This run uses the ASAP7 PDK with modified .lib files. The gates' delay, capacitance and power values were changed, so the results differ from those of the original ASAP7. The other PDK files (.lef, .gds, wire RC) are unchanged.

[config.mk]
export PLATFORM = asap7
export DESIGN_NAME = lfsr_gen
export DESIGN_NICKNAME = d
export VERILOG_FILES = /design/src/rtl/lfsr_gen.sv
export SDC_FILE = /design/constraint.sdc
export NUM_CORES = 1
export LEC_CHECK = 0
export BUFFER_PORTS_ARGS = -buffer_cell BUFx2_ASAP7_75t_R
export CORE_MARGIN = 2
export CORE_UTILIZATION = 25
export CORNER = WC
export DETAILED_ROUTE_END_ITERATION = 7
export PLACE_DENSITY = 0.46
export SLEW_MARGIN = 5
export SYNTH_ARGS = -nofsm -noshare
export SYNTH_HDL_FRONTEND = slang
export SYNTH_SLANG_ARGS = --single-unit
export WC_NLDM_LIB_FILES = /design/modified/asap7sc7p5t_AO_RVT_SS_nldm_211120.lib /design/modified/asap7sc7p5t_INVBUF_RVT_SS_nldm_220122.lib /design/modified/asap7sc7p5t_OA_RVT_SS_nldm_211120.lib /design/modified/asap7sc7p5t_SIMPLE_RVT_SS_nldm_211120.lib /design/modified/asap7sc7p5t_SEQ_RVT_SS_nldm_220123.lib
[constraint.sdc]
# times in ps, capacitances in fF
create_clock -name CLK -period 1360 [get_ports CLK]
set_input_delay 272 -clock CLK [delete_from_list [all_inputs] [get_ports CLK]]
set_output_delay 272 -clock CLK [all_outputs]
set_load 2 [all_outputs]
[src/rtl/lfsr_gen.sv]
// Fibonacci/Galois LFSR with seed load, zero-lock protection and period measurement.
// Latency: one cycle from EN/LOAD to Q; no backpressure, EN simply advances one step per cycle.
module lfsr_gen #(
  parameter int               WIDTH    = 16,
  parameter logic [WIDTH-1:0] FIB_TAPS = 16'h002D,
  parameter logic [WIDTH-1:0] GAL_TAPS = 16'hB400,
  parameter logic [WIDTH-1:0] SEED     = 16'hACE1
) (
  input  logic             CLK,
  input  logic             RESET,
  input  logic             EN,
  input  logic             LOAD,
  input  logic [WIDTH-1:0] SEED_IN,
  input  logic             GALOIS,
  output logic [WIDTH-1:0] Q,
  output logic             BIT_OUT,
  output logic [WIDTH-1:0] CNT,
  output logic [WIDTH-1:0] PERIOD,
  output logic             PERIOD_DONE,
  output logic             ZERO_SEED
);

  logic [WIDTH-1:0] start_val;
  logic             fib_fb;
  logic [WIDTH-1:0] fib_next;
  logic [WIDTH-1:0] gal_next;
  logic [WIDTH-1:0] step_next;
  logic [WIDTH-1:0] load_val;
  logic             seed_in_zero;

  always_comb begin
    fib_fb       = ^(Q & FIB_TAPS);
    fib_next     = {fib_fb, Q[WIDTH-1:1]};
    gal_next     = (Q >> 1) ^ (Q[0] ? GAL_TAPS : '0);
    step_next    = GALOIS ? gal_next : fib_next;
    seed_in_zero = (SEED_IN == '0);
    load_val     = seed_in_zero ? SEED : SEED_IN;
  end

  assign BIT_OUT = Q[0];

  always_ff @(posedge CLK) begin
    if (RESET) begin
      Q           <= SEED;
      start_val   <= SEED;
      CNT         <= '0;
      PERIOD      <= '0;
      PERIOD_DONE <= 1'b0;
      ZERO_SEED   <= 1'b0;
    end else begin
      PERIOD_DONE <= 1'b0;
      ZERO_SEED   <= 1'b0;
      if (LOAD) begin
        Q         <= load_val;
        start_val <= load_val;
        CNT       <= '0;
        ZERO_SEED <= seed_in_zero;
      end else if (EN) begin
        if (step_next == '0) begin
          // Lock-up escape: treated as a fresh reseed, so the period restarts from SEED.
          Q         <= SEED;
          start_val <= SEED;
          CNT       <= '0;
          ZERO_SEED <= 1'b1;
        end else if (step_next == start_val) begin
          Q           <= step_next;
          PERIOD      <= CNT + WIDTH'(1);
          CNT         <= '0;
          PERIOD_DONE <= 1'b1;
        end else begin
          Q   <= step_next;
          CNT <= CNT + WIDTH'(1);
        end
      end
    end
  end

endmodule

[asap7_excerpts/config.mk]
# Some lines of asap7/config.mk
# A value set with ?= is a default, which the design's own settings replace.
export DONT_USE_CELLS          = *x1p*_ASAP7* *xp*_ASAP7*
export DONT_USE_CELLS          += SDF* ICG*
export IO_PLACER_H             ?= M4
export IO_PLACER_V             ?= M5
export MIN_ROUTING_LAYER       ?= M2
export MIN_CLK_ROUTING_LAYER   ?= M4
export MAX_ROUTING_LAYER       ?= M7
[asap7_excerpts/tech.lef]
# Some lines of asap7/lef/asap7_tech_1x_201209.lef
LAYER M2
  TYPE ROUTING ;
  DIRECTION HORIZONTAL ;
  WIDTH 0.018 ;
  PITCH 0.045 0.036 ;
END M2
LAYER M3
  TYPE ROUTING ;
  DIRECTION VERTICAL ;
  PITCH 0.036 ;
  WIDTH 0.018 ;
END M3
LAYER M4
  TYPE ROUTING ;
  DIRECTION HORIZONTAL ;
  PITCH 0.048 ;
  WIDTH 0.024 ;
END M4
LAYER M5
  TYPE ROUTING ;
  DIRECTION VERTICAL ;
  PITCH 0.048 ;
  WIDTH 0.024 ;
END M5
LAYER M6
  TYPE ROUTING ;
  DIRECTION HORIZONTAL ;
  PITCH 0.064 ;
  WIDTH 0.032 ;
END M6
LAYER M7
  TYPE ROUTING ;
  DIRECTION VERTICAL ;
  PITCH 0.064 ;
  WIDTH 0.032 ;
  TYPE ROUTING ;
  DIRECTION VERTICAL ;
END M7
# Some lines of asap7/lef/asap7sc7p5t_28_R_1x_220121a.lef
SITE asap7sc7p5t
  CLASS CORE ;
  SIZE 0.054 BY 0.270 ;
END asap7sc7p5t
[asap7_excerpts/setRC.tcl]
# Some lines of asap7/setRC.tcl
# Resistance in kohm and capacitance in fF, per um of wire. Final timing uses extracted values instead.
set_layer_rc -layer M2 -resistance 4.62311E-02 -capacitance 1.84542E-01
set_layer_rc -layer M3 -resistance 3.63251E-02 -capacitance 1.53955E-01
set_layer_rc -layer M4 -resistance 2.03083E-02 -capacitance 1.89434E-01
set_layer_rc -layer M5 -resistance 1.93005E-02 -capacitance 1.71593E-01
set_layer_rc -layer M6 -resistance 1.18619E-02 -capacitance 1.76146E-01
set_layer_rc -layer M7 -resistance 1.25311E-02 -capacitance 1.47030E-01
set_wire_rc -signal -resistance 3.23151E-02 -capacitance 1.73323E-01
set_wire_rc -clock -resistance 5.13971E-02 -capacitance 1.44549E-01
[asap7_excerpts/modified/cells.lib]
/* modified .lib (not the original values) */
/* Excerpt of the modified library that the flow read. It holds, for a selection of cell families,
   the type with the most total area after synthesis of run 1. It also covers part of the worst
   setup path after synthesis of run 1. Delay tables are given for some arcs of that path, cut to
   the rows and columns near its slews and loads. Of an arc's conditions, only those that set its
   delay on the path are kept. The other tables are samples, cut to their first index points. All
   files have the units and conditions of the first. Other cells, attributes and tables are omitted.
   */
/* /design/modified/asap7sc7p5t_AO_RVT_SS_nldm_211120.lib (modified) */
library (asap7sc7p5t_AO_RVT_SS_nldm_211120) {
  delay_model : table_lookup;
  capacitive_load_unit (1,ff);
  leakage_power_unit : "1pW";
  time_unit : "1ps";
  voltage_unit : "1V";
  input_threshold_pct_fall : 50;
  input_threshold_pct_rise : 50;
  nom_voltage : 0.63;
  output_threshold_pct_fall : 50;
  output_threshold_pct_rise : 50;
  slew_lower_threshold_pct_fall : 10;
  slew_lower_threshold_pct_rise : 10;
  slew_upper_threshold_pct_fall : 90;
  slew_upper_threshold_pct_rise : 90;
  lu_table_template (delay_template_7x7_x1) {
    variable_1 : input_net_transition;
    variable_2 : total_output_net_capacitance;
  }
  cell (AO21x1_ASAP7_75t_R) {
    area : 0.08748;
    leakage_power () {
      value : 3239.01;
    }
    pin (Y) {
      direction : output;
      function : "(A1 * A2) + (B)";
    }
    pin (A1) {
      direction : input;
      capacitance : 0.596827;
      rise_capacitance : 0.596827;
      fall_capacitance : 0.58819;
    }
    pin (A2) {
      direction : input;
      capacitance : 0.612772;
      rise_capacitance : 0.612496;
      fall_capacitance : 0.612772;
    }
    pin (B) {
      direction : input;
      capacitance : 0.613804;
      rise_capacitance : 0.609396;
      fall_capacitance : 0.613804;
    }
  }
  cell (AOI21x1_ASAP7_75t_R) {
    area : 0.11664;
    pin (Y) {
      direction : output;
      function : "(!A1 * !B) + (!A2 * !B)";
      timing () {
        related_pin : "B";
        timing_sense : negative_unate;
        timing_type : combinational;
        when : "(A1 * !A2)";
        cell_rise (delay_template_7x7_x1) {
          index_1 ("10, 20, 40");
          index_2 ("0.72, 1.44");
          values ( \
            "21.9256, 28.2477", \
            "25.9073, 32.1728", \
            "32.7112, 40.3749" \
          );
        }
      }
    }
    pin (A1) {
      direction : input;
      capacitance : 1.19416;
      rise_capacitance : 1.18414;
      fall_capacitance : 1.19416;
    }
    pin (A2) {
      direction : input;
      capacitance : 1.02701;
      rise_capacitance : 1.02701;
      fall_capacitance : 1.0244;
    }
    pin (B) {
      direction : input;
      capacitance : 1.23697;
      rise_capacitance : 1.23697;
      fall_capacitance : 1.23452;
    }
  }
}
/* /design/modified/asap7sc7p5t_INVBUF_RVT_SS_nldm_220122.lib (modified) */
library (asap7sc7p5t_INVBUF_RVT_SS_nldm_211120) {
  lu_table_template (delay_template_7x7_x1) {
    variable_1 : input_net_transition;
    variable_2 : total_output_net_capacitance;
  }
  cell (BUFx2_ASAP7_75t_R) {
    area : 0.0729;
    leakage_power () {
      value : 4997.64;
    }
    pin (Y) {
      direction : output;
      function : "A";
    }
    pin (A) {
      direction : input;
      capacitance : 0.501435;
      rise_capacitance : 0.501435;
      fall_capacitance : 0.501311;
    }
  }
  cell (BUFx6f_ASAP7_75t_R) {
    area : 0.1458;
    pin (Y) {
      direction : output;
      function : "A";
      timing () {
        related_pin : "A";
        timing_sense : positive_unate;
        timing_type : combinational;
        cell_rise (delay_template_7x7_x1) {
          index_1 ("20, 40, 80");
          index_2 ("5.76, 11.52, 23.04");
          values ( \
            "42.0836, 51.4792, 69.3906", \
            "51.3404, 60.8714, 78.7701", \
            "64.7049, 74.3713, 92.3401" \
          );
        }
      }
    }
    pin (A) {
      direction : input;
      capacitance : 1.10805;
      rise_capacitance : 1.10805;
      fall_capacitance : 1.10684;
    }
  }
  cell (INVx1_ASAP7_75t_R) {
    area : 0.04374;
    leakage_power () {
      value : 1619.39;
    }
    pin (Y) {
      direction : output;
      function : "!A";
      timing () {
        related_pin : "A";
        timing_sense : negative_unate;
        timing_type : combinational;
        cell_fall (delay_template_7x7_x1) {
          index_1 ("40, 80");
          index_2 ("1.44, 2.88");
          values ( \
            "48.0083, 65.1254", \
            "65.8, 89.8167" \
          );
        }
      }
    }
    pin (A) {
      direction : input;
      capacitance : 0.752396;
      rise_capacitance : 0.752396;
      fall_capacitance : 0.751546;
    }
  }
}
/* /design/modified/asap7sc7p5t_OA_RVT_SS_nldm_211120.lib (modified) */
library (asap7sc7p5t_OA_RVT_SS_nldm_211120) {
  lu_table_template (delay_template_7x7_x1) {
    variable_1 : input_net_transition;
    variable_2 : total_output_net_capacitance;
  }
  cell (OA21x2_ASAP7_75t_R) {
    area : 0.10206;
    leakage_power () {
      value : 3843.35;
    }
    pin (Y) {
      direction : output;
      function : "(A1 * B) + (A2 * B)";
      timing () {
        related_pin : "A2";
        timing_sense : positive_unate;
        timing_type : combinational;
        cell_rise (delay_template_7x7_x1) {
          index_1 ("20, 40");
          index_2 ("1.44, 2.88");
          values ( \
            "55.7675, 65.0757", \
            "66.0058, 75.2738" \
          );
        }
      }
    }
    pin (A1) {
      direction : input;
      capacitance : 0.554045;
      rise_capacitance : 0.548997;
      fall_capacitance : 0.554045;
    }
    pin (A2) {
      direction : input;
      capacitance : 0.586358;
      rise_capacitance : 0.586358;
      fall_capacitance : 0.585517;
    }
    pin (B) {
      direction : input;
      capacitance : 0.574137;
      rise_capacitance : 0.574137;
      fall_capacitance : 0.567591;
    }
  }
}
/* /design/modified/asap7sc7p5t_SIMPLE_RVT_SS_nldm_211120.lib (modified) */
library (asap7sc7p5t_SIMPLE_RVT_SS_nldm_211120) {
  lu_table_template (delay_template_7x7_x1) {
    variable_1 : input_net_transition;
    variable_2 : total_output_net_capacitance;
  }
  power_lut_template (power_template_7x7_x1) {
    variable_1 : input_transition_time;
    variable_2 : total_output_net_capacitance;
  }
  cell (AND2x2_ASAP7_75t_R) {
    area : 0.08748;
    leakage_power () {
      value : 5736.49;
    }
    pin (Y) {
      direction : output;
      function : "(A * B)";
    }
    pin (A) {
      direction : input;
      capacitance : 0.608595;
      rise_capacitance : 0.608595;
      fall_capacitance : 0.594529;
    }
    pin (B) {
      direction : input;
      capacitance : 0.666928;
      rise_capacitance : 0.666248;
      fall_capacitance : 0.666928;
    }
  }
  cell (AND5x2_ASAP7_75t_R) {
    area : 0.2916;
    pin (Y) {
      direction : output;
      function : "(A * B * C * D * E)";
      timing () {
        related_pin : "C";
        timing_sense : positive_unate;
        timing_type : combinational;
        cell_rise (delay_template_7x7_x1) {
          index_1 ("80, 160, 320");
          index_2 ("5.76, 11.52");
          values ( \
            "132.599, 164.334", \
            "150.001, 182.465", \
            "173.886, 207.056" \
          );
        }
      }
    }
    pin (A) {
      direction : input;
      capacitance : 1.26591;
      rise_capacitance : 1.26239;
      fall_capacitance : 1.26591;
    }
    pin (B) {
      direction : input;
      capacitance : 1.20374;
      rise_capacitance : 1.20374;
      fall_capacitance : 1.16175;
    }
    pin (C) {
      direction : input;
      capacitance : 1.24075;
      rise_capacitance : 1.24075;
      fall_capacitance : 1.19789;
    }
    pin (D) {
      direction : input;
      capacitance : 1.1995;
      rise_capacitance : 1.1995;
      fall_capacitance : 1.1467;
    }
    pin (E) {
      direction : input;
      capacitance : 1.18058;
      rise_capacitance : 1.18058;
      fall_capacitance : 1.12907;
    }
  }
  cell (NAND2x1_ASAP7_75t_R) {
    area : 0.08748;
    leakage_power () {
      value : 2039.8;
    }
    pin (Y) {
      direction : output;
      function : "(!A) + (!B)";
      timing () {
        related_pin : "A";
        timing_sense : negative_unate;
        timing_type : combinational;
        cell_rise (delay_template_7x7_x1) {
          index_1 ("5, 10");
          index_2 ("0.72, 1.44, 2.88");
          values ( \
            "21.7385, 28.6315, 42.1271", \
            "24.1263, 31.0785, 44.6301" \
          );
        }
      }
    }
    pin (A) {
      direction : input;
      capacitance : 1.02664;
      rise_capacitance : 1.02664;
      fall_capacitance : 0.990586;
    }
    pin (B) {
      direction : input;
      capacitance : 1.02613;
      rise_capacitance : 1.02603;
      fall_capacitance : 1.02613;
    }
  }
  cell (NOR2x1_ASAP7_75t_R) {
    area : 0.08748;
    leakage_power () {
      value : 3016.14;
    }
    pin (Y) {
      direction : output;
      function : "(!A * !B)";
      timing () {
        related_pin : "A";
        timing_sense : negative_unate;
        timing_type : combinational;
        cell_rise (delay_template_7x7_x1) {
          index_1 ("5, 10");
          index_2 ("0.72, 1.44");
          values ( \
            "16.7336, 22.3138", \
            "18.6922, 24.3137" \
          );
        }
      }
      internal_power () {
        related_pin : "B";
        rise_power (power_template_7x7_x1) {
          index_1 ("5, 10");
          index_2 ("0.72, 1.44, 2.88");
          values ( \
            "0.127135, 0.128985, 0.130001", \
            "0.123726, 0.125945, 0.127802" \
          );
        }
      }
    }
    pin (A) {
      direction : input;
      capacitance : 1.14705;
      rise_capacitance : 1.11397;
      fall_capacitance : 1.14705;
    }
    pin (B) {
      direction : input;
      capacitance : 1.1659;
      rise_capacitance : 1.1659;
      fall_capacitance : 1.1638;
    }
  }
  cell (OR2x2_ASAP7_75t_R) {
    area : 0.08748;
    leakage_power () {
      value : 4968.38;
    }
    pin (Y) {
      direction : output;
      function : "(A) + (B)";
      timing () {
        related_pin : "A";
        timing_sense : positive_unate;
        timing_type : combinational;
        cell_rise (delay_template_7x7_x1) {
          index_1 ("5, 10");
          index_2 ("1.44, 2.88");
          values ( \
            "37.9017, 45.6113", \
            "40.6377, 48.34" \
          );
        }
      }
    }
    pin (A) {
      direction : input;
      capacitance : 0.506146;
      rise_capacitance : 0.497168;
      fall_capacitance : 0.506146;
    }
    pin (B) {
      direction : input;
      capacitance : 0.520898;
      rise_capacitance : 0.520898;
      fall_capacitance : 0.519822;
    }
  }
  cell (XNOR2x2_ASAP7_75t_R) {
    area : 0.16038;
    leakage_power () {
      value : 5674.33;
    }
    pin (Y) {
      direction : output;
      function : "(A * B) + (!A * !B)";
      timing () {
        related_pin : "A";
        timing_sense : positive_unate;
        timing_type : combinational;
        when : "B";
        cell_rise (delay_template_7x7_x1) {
          index_1 ("5, 10");
          index_2 ("1.44, 2.88");
          values ( \
            "63.8073, 75.5829", \
            "66.4553, 78.2351" \
          );
        }
      }
      internal_power () {
        related_pin : "B";
        when : "!A";
        rise_power (power_template_7x7_x1) {
          index_1 ("5, 10");
          index_2 ("1.44, 2.88, 5.76");
          values ( \
            "0.508586, 0.515842, 0.522867", \
            "0.503932, 0.511036, 0.518087" \
          );
        }
      }
    }
    pin (A) {
      direction : input;
      capacitance : 1.10969;
      rise_capacitance : 1.10869;
      fall_capacitance : 1.10969;
    }
    pin (B) {
      direction : input;
      capacitance : 1.05631;
      rise_capacitance : 1.05631;
      fall_capacitance : 0.951587;
    }
  }
}
/* /design/modified/asap7sc7p5t_SEQ_RVT_SS_nldm_220123.lib (modified) */
library (asap7sc7p5t_SEQ_RVT_SS_nldm_220123) {
  lu_table_template (delay_template_7x7) {
    variable_1 : input_net_transition;
    variable_2 : total_output_net_capacitance;
  }
  power_lut_template (passive_power_template_7x1) {
    variable_1 : input_transition_time;
  }
  cell (DFFHQNx1_ASAP7_75t_R) {
    area : 0.2916;
    leakage_power () {
      value : 5918.69;
    }
    pin (QN) {
      direction : output;
      function : "IQN";
      timing () {
        related_pin : "CLK";
        timing_sense : non_unate;
        timing_type : rising_edge;
        cell_rise (delay_template_7x7) {
          index_1 ("5, 10");
          index_2 ("0.72, 1.44");
          values ( \
            "102.651, 114.037", \
            "105.344, 116.721" \
          );
        }
      }
    }
    pin (CLK) {
      direction : input;
      capacitance : 0.41984;
      rise_capacitance : 0.419773;
      fall_capacitance : 0.41984;
      internal_power () {
        when : "(!D * !QN)";
        fall_power (passive_power_template_7x1) {
          index_1 ("5, 10, 20");
          values ( \
            "0.528023, 0.525563, 0.520769" \
          );
        }
      }
    }
    pin (D) {
      direction : input;
      capacitance : 0.493242;
      rise_capacitance : 0.493242;
      fall_capacitance : 0.487538;
    }
    ff (IQN,IQNN) {
      clocked_on : "CLK";
      next_state : "!D";
    }
  }
}
(results with the modified .lib)
# --- The excerpt's cells in the synthesized netlist of run 1 ---
synth_cell_usage:
  columns: ["cell_type", "count", "area_um2"]
  rows:
  - ["DFFHQNx1", 66, 19.246]
  - ["XNOR2x2", 27, 4.330]
  - ["NOR2x1", 40, 3.499]
  - ["OA21x2", 28, 2.858]
  - ["INVx1", 59, 2.581]
  - ["AO21x1", 28, 2.449]
  - ["AND2x2", 25, 2.187]
  - ["NAND2x1", 21, 1.837]
  - ["BUFx2", 23, 1.677]
  - ["OR2x2", 10, 0.875]
  - ["BUFx6f", 5, 0.729]
  - ["AND5x2", 2, 0.583]
  - ["AOI21x1", 1, 0.117]
  - ["types not in the excerpt (20)", 113, 12.860]
  - ["all cells", 448, 55.827]

# --- Slew, load and delay along the worst setup path after synthesis of run 1 ---
# Ideal clock, no wire load.
synth_path_start:
  path_type: "input -> register"
  port_arrival_ps: 272.0
synth_arcs:
  columns: ["cell_type", "pins", "edges", "input_slew_ps", "output_load_fF", "cell_delay_ps"]
  rows:
  - ["BUFx2", "A to Y", "rise to rise", 0.0, 4.76, 48.2]
  - ["INVx1", "A to Y", "rise to fall", 55.6, 1.97, 62.2]
  - ["OA211x2", "A2 to Y", "fall to fall", 66.5, 1.23, 106.2]
  - ["AOI21x1", "B to Y", "fall to rise", 40.0, 0.74, 33.0]
  - ["AND3x1", "A to Y", "rise to rise", 38.7, 3.20, 91.9]
  - ["AND5x2", "C to Y", "rise to rise", 82.3, 3.49, 120.6]
  - ["BUFx6f", "A to Y", "rise to rise", 62.0, 10.96, 67.4]
  - ["AND3x1", "A to Y", "rise to rise", 46.7, 0.59, 65.3]
  - ["OA21x2", "A2 to Y", "rise to rise", 29.2, 0.49, 54.4]
synth_capture:
  t_arrival_ps: 920.9
  required_time_ps: 1315.3
  path_slack_ps: 394.4

(results with the modified .lib)
==> results of run 1 <==
[worst max path at each step]
stage / from / to / slack (ps) / depth (start not counted)
final: Q[5] / PERIOD[13] / 260 / 8
after global routing: Q[3] / PERIOD[9] / 227 / 8
after CTS: Q[5] / PERIOD[14] / 261 / 8
after detailed placement: GALOIS / PERIOD[14] / 272 / 9
after global placement: GALOIS / PERIOD[15] / 283 / 9
after floorplan: GALOIS / PERIOD[6] / 394 / 9
[registers in the layout, indices dropped and copies added, names as in the netlist]
signal	cells
CNT	16
PERIOD	16
PERIOD_DONE	1
Q	16
ZERO_SEED	1
start_val	16
[layout by cell type, fill, tap and decap left out, types with 2 or more instances in the layout]
cell type  netlist  final
BUFx2           23     77
DFFHQNx1        66     66
INVx1           59     58
NOR2x1          40     40
OA21x2          28     28
AO21x1          28     28
XNOR2x2         27     27
AND2x2          25     25
NAND2x1         21     21
AND4x1          20     20
OA211x2         15     15
AND3x1          13     13
OAI21x1         12     12
OR2x2           10     10
BUFx4            0     10
AO221x1          8      8
AO32x1           8      8
OR3x1            6      6
OR4x1            6      6
XOR2x2           3      3
XNOR2x1          3      3
OR5x1            3      3
AND5x1           2      2
AND5x2           2      2
INVx3            0      2
NAND3x1          2      2
BUFx10           0      2
[synth_stat cells, types with 3 or more instances]
| library cell | count |
|---|---|
| BUFx2 | 23 |
| OR4x1 | 6 |
| AND2x2 | 25 |
| AO21x1 | 28 |
| XNOR2x1 | 3 |
| NAND2x1 | 21 |
| AND4x1 | 20 |
| AND3x1 | 13 |
| OA211x2 | 15 |
| OR2x2 | 10 |
| OAI21x1 | 12 |
| XOR2x2 | 3 |
| INVx1 | 59 |
| XNOR2x2 | 27 |
| BUFx6f | 5 |
| BUFx4f | 3 |
| OA21x2 | 28 |
| AO221x1 | 8 |
| BUFx3 | 4 |
| OR5x1 | 3 |
| DFFHQNx1 | 66 |
| NOR2x1 | 40 |
| OR3x1 | 6 |
| AO32x1 | 8 |
[routing by layer]
layer  wire length [um]  GRT usage  vias up
M1                    -          -     1599
M2                  563    0.09770     2090
M3                  643    0.08863      169
M4                  135    0.02585       37
M5                   38    0.01257        0
M6                    0          0        0
M7                    0          0        -
[worst reg2reg max path: stages, from the launching register on]
cell and delay (ps):
DFFHQNx1 189, XNOR2x1 123, XNOR2x1 125, OAI21x1 81
AO211x2 144, AND5x2 178, BUFx6f 107, AND2x2 70
OA21x2 52
[cell type report]
| type | count | area (um^2) | area share |
|---|---|---|---|
| well taps | 108 | 3.149 | 0.04966 |
| flip-flops and latches | 66 | 19.25 | 0.3034 |
| clock buffers | 13 | 1.575 | 0.02483 |
| clock inverters | 1 | 0.07290 | 0.001149 |
| repair buffers | 79 | 5.876 | 0.09264 |
| inverters | 61 | 2.756 | 0.04345 |
| multi-input cells | 286 | 30.75 | 0.4848 |
[kinds of logic after synthesis]
logic type / count (synthesis)
buffers and inverters: 96
flip-flops: 66
AND/OR/NAND/NOR: 152
AO/OA/AOI/OAI: 101
XOR/XNOR: 33
[power breakdown]
part | switching (mW) | leakage, nW | total, mW | internal [mW]
clock network | 0.0151 | 75.5 | 0.0330 | 0.0178
registers | 0.00255 | 345 | 0.0573 | 0.0544
logic | 0.00852 | 1330 | 0.0190 | 0.00918
total | 0.0262 | 1750 | 0.109 | 0.0814
[through the flow]
stage	total power [mW]	area (um^2)	cells
2_1_floorplan	0.07535	55.83	448
3_3_place_gp	0.07880	61.78	600
3_5_place_dp	0.07881	61.78	600
4_1_cts	0.1103	63.42	614
5_1_grt	0.1129	63.42	614
6_report	0.1093	63.42	614
==> results.json, run 1 <==
{
  "outcome": "completed",
  "holdWs_ps": 164.5,
  "grt_overflow": 0,
  "rsz0062_at_grt": "false",
  "synth_top_area_frac": 0.3447,
  "min_period_ps": 1100,
  "die_x_um": 18.94,
  "crit_required_ps": 1462,
  "r2r_slack_ps": 260,
  "crit_path_max_incr_delay_ps": 189,
  "synth_ff_type": "DFFHQNx1",
  "async_flop_share": 0,
  "min_from": "PERIOD[8]",
  "synth_comb_area_leader": "simple AND/OR/NAND/NOR gates",
  "synthesis.area_um2": 55.83,
  "diodes": 0,
  "htree_levels": 3,
  "start_kind": "register",
  "fin_nets": 524,
  "relSlewSlack": 0.1995,
  "synth_fa_ha_area_frac": 0,
  "syn_inst": 448,
  "maxSlewViolCount": 0,
  "synth.avg_cell_area_um2": 0.1246,
  "clkLatencyLatePin_ps": 135,
  "synth_compound_area_frac": 0.1954,
  "r2r_end": "PERIOD[13]",
  "finalCritPeriodShare": 0.8088,
  "holdBufCountCts": 0,
  "ant_nets": 0,
  "path_buf_inv": 1,
  "ys_ff_latch": 66,
  "dr.pass1.iters": 4,
  "grt_first_pass_wirelength_mm": 2.101,
  "initial_core_util": 0.2578,
  "routed_via_density": 6.344,
  "setup_tns_ps": 0,
  "cpMaxStageDelayCell": "DFFHQNx1",
  "cts_setup_buffers": 0,
  "drc": 0,
  "vias": 3895,
  "wirelength_mm": 1.381,
  "syn_nets": 469,
  "grt_pass1_vias": 3820,
  "ir_drop_mv": 0.4353,
  "fin_skew_ps": 9.612,
  "min_path_cells": 2,
  "max_freq_mhz": 909.1,
  "setup_violations": 0,
  "crit_arrival_ps": 1202,
  "routedWlPerCell_um": 2.249,
  "timing.rr.start": "Q[5]",
  "yosysTopAreaCell": "DFFHQNx1",
  "path_cells": "XNOR2x1 > XNOR2x1 > OAI21x1 > AO211x2 > AND5x2 > BUFx6f > AND2x2 > OA21x2",
  "min_to": "PERIOD[8]",
  "hp-class": "register to register",
  "root_buffer": "BUFx4",
  "core_um2": 216.5,
  "p_per_area_nw_per_um2": 1724,
  "ys_seq_area_frac": 0.3447,
  "cp_max_fo": 22,
  "finalHoldViolCount": 0,
  "drv_cap": 0,
  "synth_xor_area_frac": 0.09559,
  "critPathKind": "register to register",
  "grtUsageTotal": 0.04594,
  "place_congestion": 0.5469,
  "dp_slack_ps": 272.0,
  "cts_resized": 0,
  "numCtsBuffers": 9,
  "ys_types": 33,
  "synthTopCellsByArea": "DFFHQNx1, XNOR2x2, NOR2x1",
  "cts_tree": "done",
  "worstSetupEndpointType": "register",
  "fp.dieH_um": 18.94,
  "grt_start_max_net_pins": 34,
  "areaGrowthSynthToFinish_pct": 13.61,
  "drtIter0Drc": 111,
  "synthSimpleGateAreaFrac": 0.2599,
  "cts_sinks": 66,
  "ys_warn_count": 1,
  "io_buffers": 71,
  "drive_above_1_share": 0.4111,
  "cts.clk_slew.worst_paths_ps": 45,
  "utilization": 0.2929,
  "cpMostUsedCell": "XNOR2x1",
  "clockBufferDepth": 2,
  "path_delay_family": "compound AO/OA/AOI/OAI gates",
  "p_leak_nw": 1749,
  "ios": 72,
  "die_area_um2": 358.8,
  "worst_slack_ps": 260.1,
  "r2r_cells": 8,
  "fillers": 1021,
  "num_rows": 54,
  "dp_hpwl_mm": 1.069,
  "worst_pin_slew_ps": 256.2
}
(Power assumes the default switching activity.)
==> run 2, diff against run 1 <==
==> constraint.sdc (replaced) <==
# times in ps, capacitances in fF
create_clock -name CLK -period 1130 [get_ports CLK]
set_input_delay 226 -clock CLK [delete_from_list [all_inputs] [get_ports CLK]]
set_output_delay 226 -clock CLK [all_outputs]
set_load 2 [all_outputs]
(results with the modified .lib)
==> run 2 against run 1 <==
Utilization increased by 0.28 points. Fmax up 8.4%. Global-route usage hardly changed. Die area unchanged. Power is 20% higher. Count of clock-buffer cells in the layout shrank 2. Combinational power up 23%. Highest routed layer unchanged.
==> results.json, run 2 (synthesis results as in run 1) <==
{
  "r2r_end": "PERIOD[15]",
  "diodes": 0,
  "holdBufCountCts": 0,
  "utilization": 0.2957,
  "setup_tns_ps": 0,
  "path_cells": "XNOR2x1 > XNOR2x1 > NOR2x1 > XNOR2x2 > AND5x2 > BUFx6f > AND2x2 > OA21x2",
  "ios": 72,
  "initial_core_util": 0.2578,
  "setup_violations": 0,
  "fin_skew_ps": 9.179,
  "cts_sinks": 66,
  "ir_drop_mv": 0.6312,
  "drv_cap": 0,
  "routed_via_density": 6.585,
  "worst_pin_slew_ps": 250.3,
  "holdWs_ps": 136.1,
  "drive_above_1_share": 0.4202,
  "final_cell_mix": "BUFx2, DFFHQNx1, INVx1",
  "grt_first_pass_wirelength_mm": 2.091,
  "num_rows": 54,
  "final_common_cell": "BUFx2",
  "clkLatencyLatePin_ps": 135,
  "wl_m2_um": 561,
  "design_power_total_mw": 0.1317,
  "gr-usage-m3": 0.08781,
  "areaGrowthSynthToFinish_pct": 14.68,
  "min_from": "SEED_IN[3]",
  "grt_start_max_net_pins": 32,
  "outcome": "completed",
  "fin_nets": 530,
  "r2r_slack_ps": 115,
  "core_um2": 216.5,
  "worstSetupEndpointType": "register",
  "path_delay_family": "XOR/XNOR gates",
  "finalHoldViolCount": 0,
  "drc": 0,
  "fp.dieH_um": 18.94,
  "dr.pass1.iters": 3,
  "crit_start": "Q[3]",
  "grt_pass1_vias": 3841,
  "finalCritPeriodShare": 0.8982,
  "grtUsagem4": 0.02585,
  "die_x_um": 18.94,
  "cpMaxStageDelayCell": "DFFHQNx1",
  "min_to": "start_val[3]",
  "crit_cells": 8,
  "timing.rr.start": "Q[3]",
  "wirelength_mm": 1.381,
  "numCtsBuffers": 9,
  "p_leak_nw": 1777,
  "crit_arrival_ps": 1118,
  "relSlewSlack": 0.2177,
  "io_buffers": 71,
  "cts_tree": "done",
  "dp_hpwl_mm": 1.065,
  "htree_levels": 3,
  "use_m2": 0.09621,
  "start_kind": "register",
  "routedWlPerCell_um": 2.220,
  "grtUsageTotal": 0.04560,
  "cts_setup_buffers": 0,
  "grt_overflow": 0,
  "wl_m4_um": 128,
  "maxSlewViolCount": 0,
  "crit_required_ps": 1233,
  "crit_path_max_incr_delay_ps": 192,
  "worst_slack_ps": 115.1,
  "cp_max_fo": 24,
  "ant_nets": 0,
  "rsz0062_at_grt": "false",
  "route.m3.wl_um": 645,
  "clockBufferDepth": 2,
  "r2r_cells": 8,
  "p_per_area_nw_per_um2": 2057,
  "top_usage_layer": "M2",
  "die_area_um2": 358.8,
  "critPathKind": "register to register",
  "place_congestion": 0.5584,
  "dp_slack_ps": 123.3,
  "vias": 4096,
  "drtIter0Drc": 116,
  "root_buffer": "BUFx4",
  "cpMostUsedCell": "XNOR2x1",
  "path_buf_inv": 1,
  "cts.clk_slew.worst_paths_ps": 50,
  "max_freq_mhz": 985.3,
  "cts_resized": 0,
  "min_period_ps": 1015,
  "min_path_cells": 2,
  "hp-class": "input pin to register"
}
run 2: changes by cell type in the layout (fill, tap and decap cells not counted):
cell,before,now
BUFx2,77,80
BUFx4f,0,2
INVx3,2,4
BUFx10,2,1
BUFx3,1,0
BUFx6f,1,2
INVx2,1,2
INVx4,1,2
run 2: worst register-to-register path, stage by stage (launching register included):
cell      delay (ps)
DFFHQNx1         192
XNOR2x1          134
XNOR2x1          122
NOR2x1            49
XNOR2x2          120
AND5x2           141
BUFx6f           102
AND2x2            73
OA21x2            53
run 2: where the power goes:
part	switching [mW]	internal, mW
clock	0.0205	0.0192
sequential	0.00288	0.0655
combinational	0.0106	0.0113
total	0.0340	0.0960
run 2: how the worst max path moves through the flow:
stage	to	slack [ps]
CTS	PERIOD[9]	116
detailed placement	PERIOD[15]	123
floorplan	PERIOD[6]	210
global placement	PERIOD[11]	128
global route	PERIOD[9]	85
finish	PERIOD[15]	115
run 2: through the flow:
stage	area, um^2	instances
2_1_floorplan	55.83	448
3_3_place_gp	62.13	604
3_5_place_dp	62.13	604
4_1_cts	63.79	620
5_1_grt	64.02	622
6_report	64.02	622
run 2: layout make-up:
type / instances / area, um^2
clock buffer: 11 / 1.298
clock inverter: 5 / 0.3645
fill: 1067 / 152.5
inverter: 61 / 2.756
multi-input combinational: 286 / 30.75
sequential: 66 / 19.25
tap: 108 / 3.149
timing repair buffer: 85 / 6.459
run 2: metal layers:
metal / part of all wire / vias to the layer above
M5: 0.033 / 0
M2: 0.41 / 2229
M7: 0 / -
M4: 0.093 / 47
M3: 0.47 / 207
M1: - / 1613
M6: 0 / 0
==> run 3, diff against run 2 <==
--- a/config.mk
+++ b/config.mk
@@ -5,12 +5,13 @@
 export SDC_FILE = /design/constraint.sdc
 export NUM_CORES = 1
 export LEC_CHECK = 0
+export ABC_CLOCK_PERIOD_IN_PS = 1130
 export BUFFER_PORTS_ARGS = -buffer_cell BUFx2_ASAP7_75t_R
 export CORE_MARGIN = 2
-export CORE_UTILIZATION = 25
+export CORE_UTILIZATION = 56
 export CORNER = WC
 export DETAILED_ROUTE_END_ITERATION = 7
-export PLACE_DENSITY = 0.46
+export PLACE_DENSITY = 0.82
 export SLEW_MARGIN = 5
 export SYNTH_ARGS = -nofsm -noshare
 export SYNTH_HDL_FRONTEND = slang
(results with the modified .lib)
==> run 3 against run 2 <==
Sequential power about the same. Clock skew grew 6.4 ps. Routed wire length fell by 17%. Flip-flop and latch count unchanged. Critical path type unchanged. Fmax decreased by 0.98%. Largest power group unchanged.
==> results.json, run 3 (synthesis results as in run 1) <==
{
  "io_buffers": 71,
  "dr.pass1.iters": 4,
  "grtUsageTotal": 0.07079,
  "r2r_end": "PERIOD[9]",
  "p_leak_nw": 1732,
  "grt_first_pass_wirelength_mm": 1.831,
  "start_kind": "register",
  "worst_slack_ps": 105.1,
  "hp-class": "input pin to register",
  "min_period_ps": 1025,
  "seq_area_um2": 19.25,
  "outcome": "completed",
  "switching_share": 0.2677,
  "rsz0062_at_grt": "false",
  "final_area_um2": 62.18,
  "ir_drop_mv": 0.7204,
  "route.m3.wl_um": 540,
  "grt_start_max_net_pins": 37,
  "htree_levels": 3,
  "switchingPower_mw": 0.03302,
  "dp_hpwl_um": 890.3,
  "multiInputGateArea_um2": 30.75,
  "cts.clk_slew.worst_paths_ps": 78,
  "cts_tree": "done",
  "routedWlPerCell_um": 1.979,
  "diodes": 0,
  "wl_m4_um": 136,
  "ant_nets": 0,
  "fillers": 532,
  "clockBufferDepth": 2,
  "maxSlewViolCount": 0,
  "routed_via_density": 7.038,
  "vias": 4096,
  "p_comb_frac": 0.186,
  "drtIter0Drc": 102,
  "num_rows": 36,
  "crit_required_ps": 1237,
  "p_clk_frac": 0.256,
  "setup_violations": 0,
  "drive_above_1_share": 0.4157,
  "top_layer_used": "M5",
  "clkLatencyLatePin_ps": 142,
  "max_freq_mhz": 975.7,
  "fin_nets": 526,
  "final_cell_mix": "BUFx2, DFFHQNx1, INVx1",
  "cts_resized": 0,
  "timing.rr.start": "Q[3]",
  "worstSetupEndpointType": "register",
  "drc": 0,
  "initial_core_util": 0.5812,
  "root_buffer": "BUFx2",
  "fp.dieH_um": 13.98,
  "core_um2": 96.05,
  "final_common_cell": "BUFx2",
  "die_x_um": 13.98,
  "dp_slack_ps": 108.0,
  "numCtsBuffers": 9,
  "place_congestion": 0.5824,
  "holdBufCountCts": 0,
  "worst_pin_slew_ps": 294.7,
  "setup_tns_ps": 0,
  "grt_overflow": 0,
  "critPathKind": "register to register",
  "crit_arrival_ps": 1132,
  "fin_skew_ps": 15.55,
  "grt_pass1_vias": 3800,
  "cts_sinks": 66,
  "power_frac_seq": 0.559,
  "drv_cap": 0,
  "intPower_mw": 0.08861,
  "wirelength_mm": 1.152,
  "r2r_slack_ps": 105,
  "placed_cell_area_um2": 60.93,
  "finalCritPeriodShare": 0.9070,
  "min_from": "SEED_IN[4]",
  "r2r_cells": 8,
  "endpoint": "PERIOD[9]",
  "cp_max_fo": 16,
  "crit_start": "Q[3]",
  "die_area_um2": 195.6,
  "ios": 72,
  "relSlewSlack": 0.07892,
  "finalHoldViolCount": 0,
  "wl_m2_um": 436,
  "areaGrowthSynthToFinish_pct": 11.39,
  "p_per_area_nw_per_um2": 1984,
  "cts_setup_buffers": 0
}
==> run 3: critical path: stages, from the launching register on <==
cell	delay, ps
DFFHQNx1	162
XNOR2x1	100
XNOR2x1	114
OAI21x1	81
AO211x2	142
AND5x2	177
BUFx6f	96
AND2x2	60
OA21x2	52
==> run 3: final cells by class <==
type,instances,share of cell area
multi-input cells,286,0.4945
flip-flops and latches,66,0.3095
repair buffers,81,0.09777
clock buffers,10,0.01383
inverters,61,0.04431
clock inverters,6,0.006331
well taps,72,0.03376
==> run 3: metrics by stage <==
step                  util  std cells  hold slack (ps)  total power [mW]
global route        0.6474        582            110.7            0.1264
detailed placement  0.6343        566            161.9           0.09422
finish              0.6474        582            121.2            0.1234
CTS                 0.6474        582            120.1            0.1235
floorplan                -        448            158.2           0.09038
global placement    0.6343        566            165.4           0.09409
==> run 3: worst min-delay path by stage <==
stage,depth (start not counted),slack (ps),endpoint
6_report,2,121,start_val[4]
5_1_grt,2,111,start_val[4]
4_1_cts,2,120,start_val[3]
3_5_place_dp,2,162,PERIOD[8]
3_3_place_gp,2,165,PERIOD[8]
2_1_floorplan,2,158,PERIOD[8]
==> run 3: per-layer routing <==
metal	vias to the layer above	track usage
M1	1604	-
M2	2165	0.1601
M3	279	0.1354
M4	48	0.02891
M5	0	0.02069
M6	0	0
M7	-	0
==> run 3: power groups by stage <==
stage / Sequential, mW / Combinational [mW] / Clock, mW
floorplan: 0.0706 / 0.0198 / 0
global placement: 0.0714 / 0.0227 / 0
detailed placement: 0.0714 / 0.0228 / 0
CTS: 0.0689 / 0.0229 / 0.0317
global route: 0.0691 / 0.0238 / 0.0335
finish: 0.0689 / 0.0229 / 0.0315
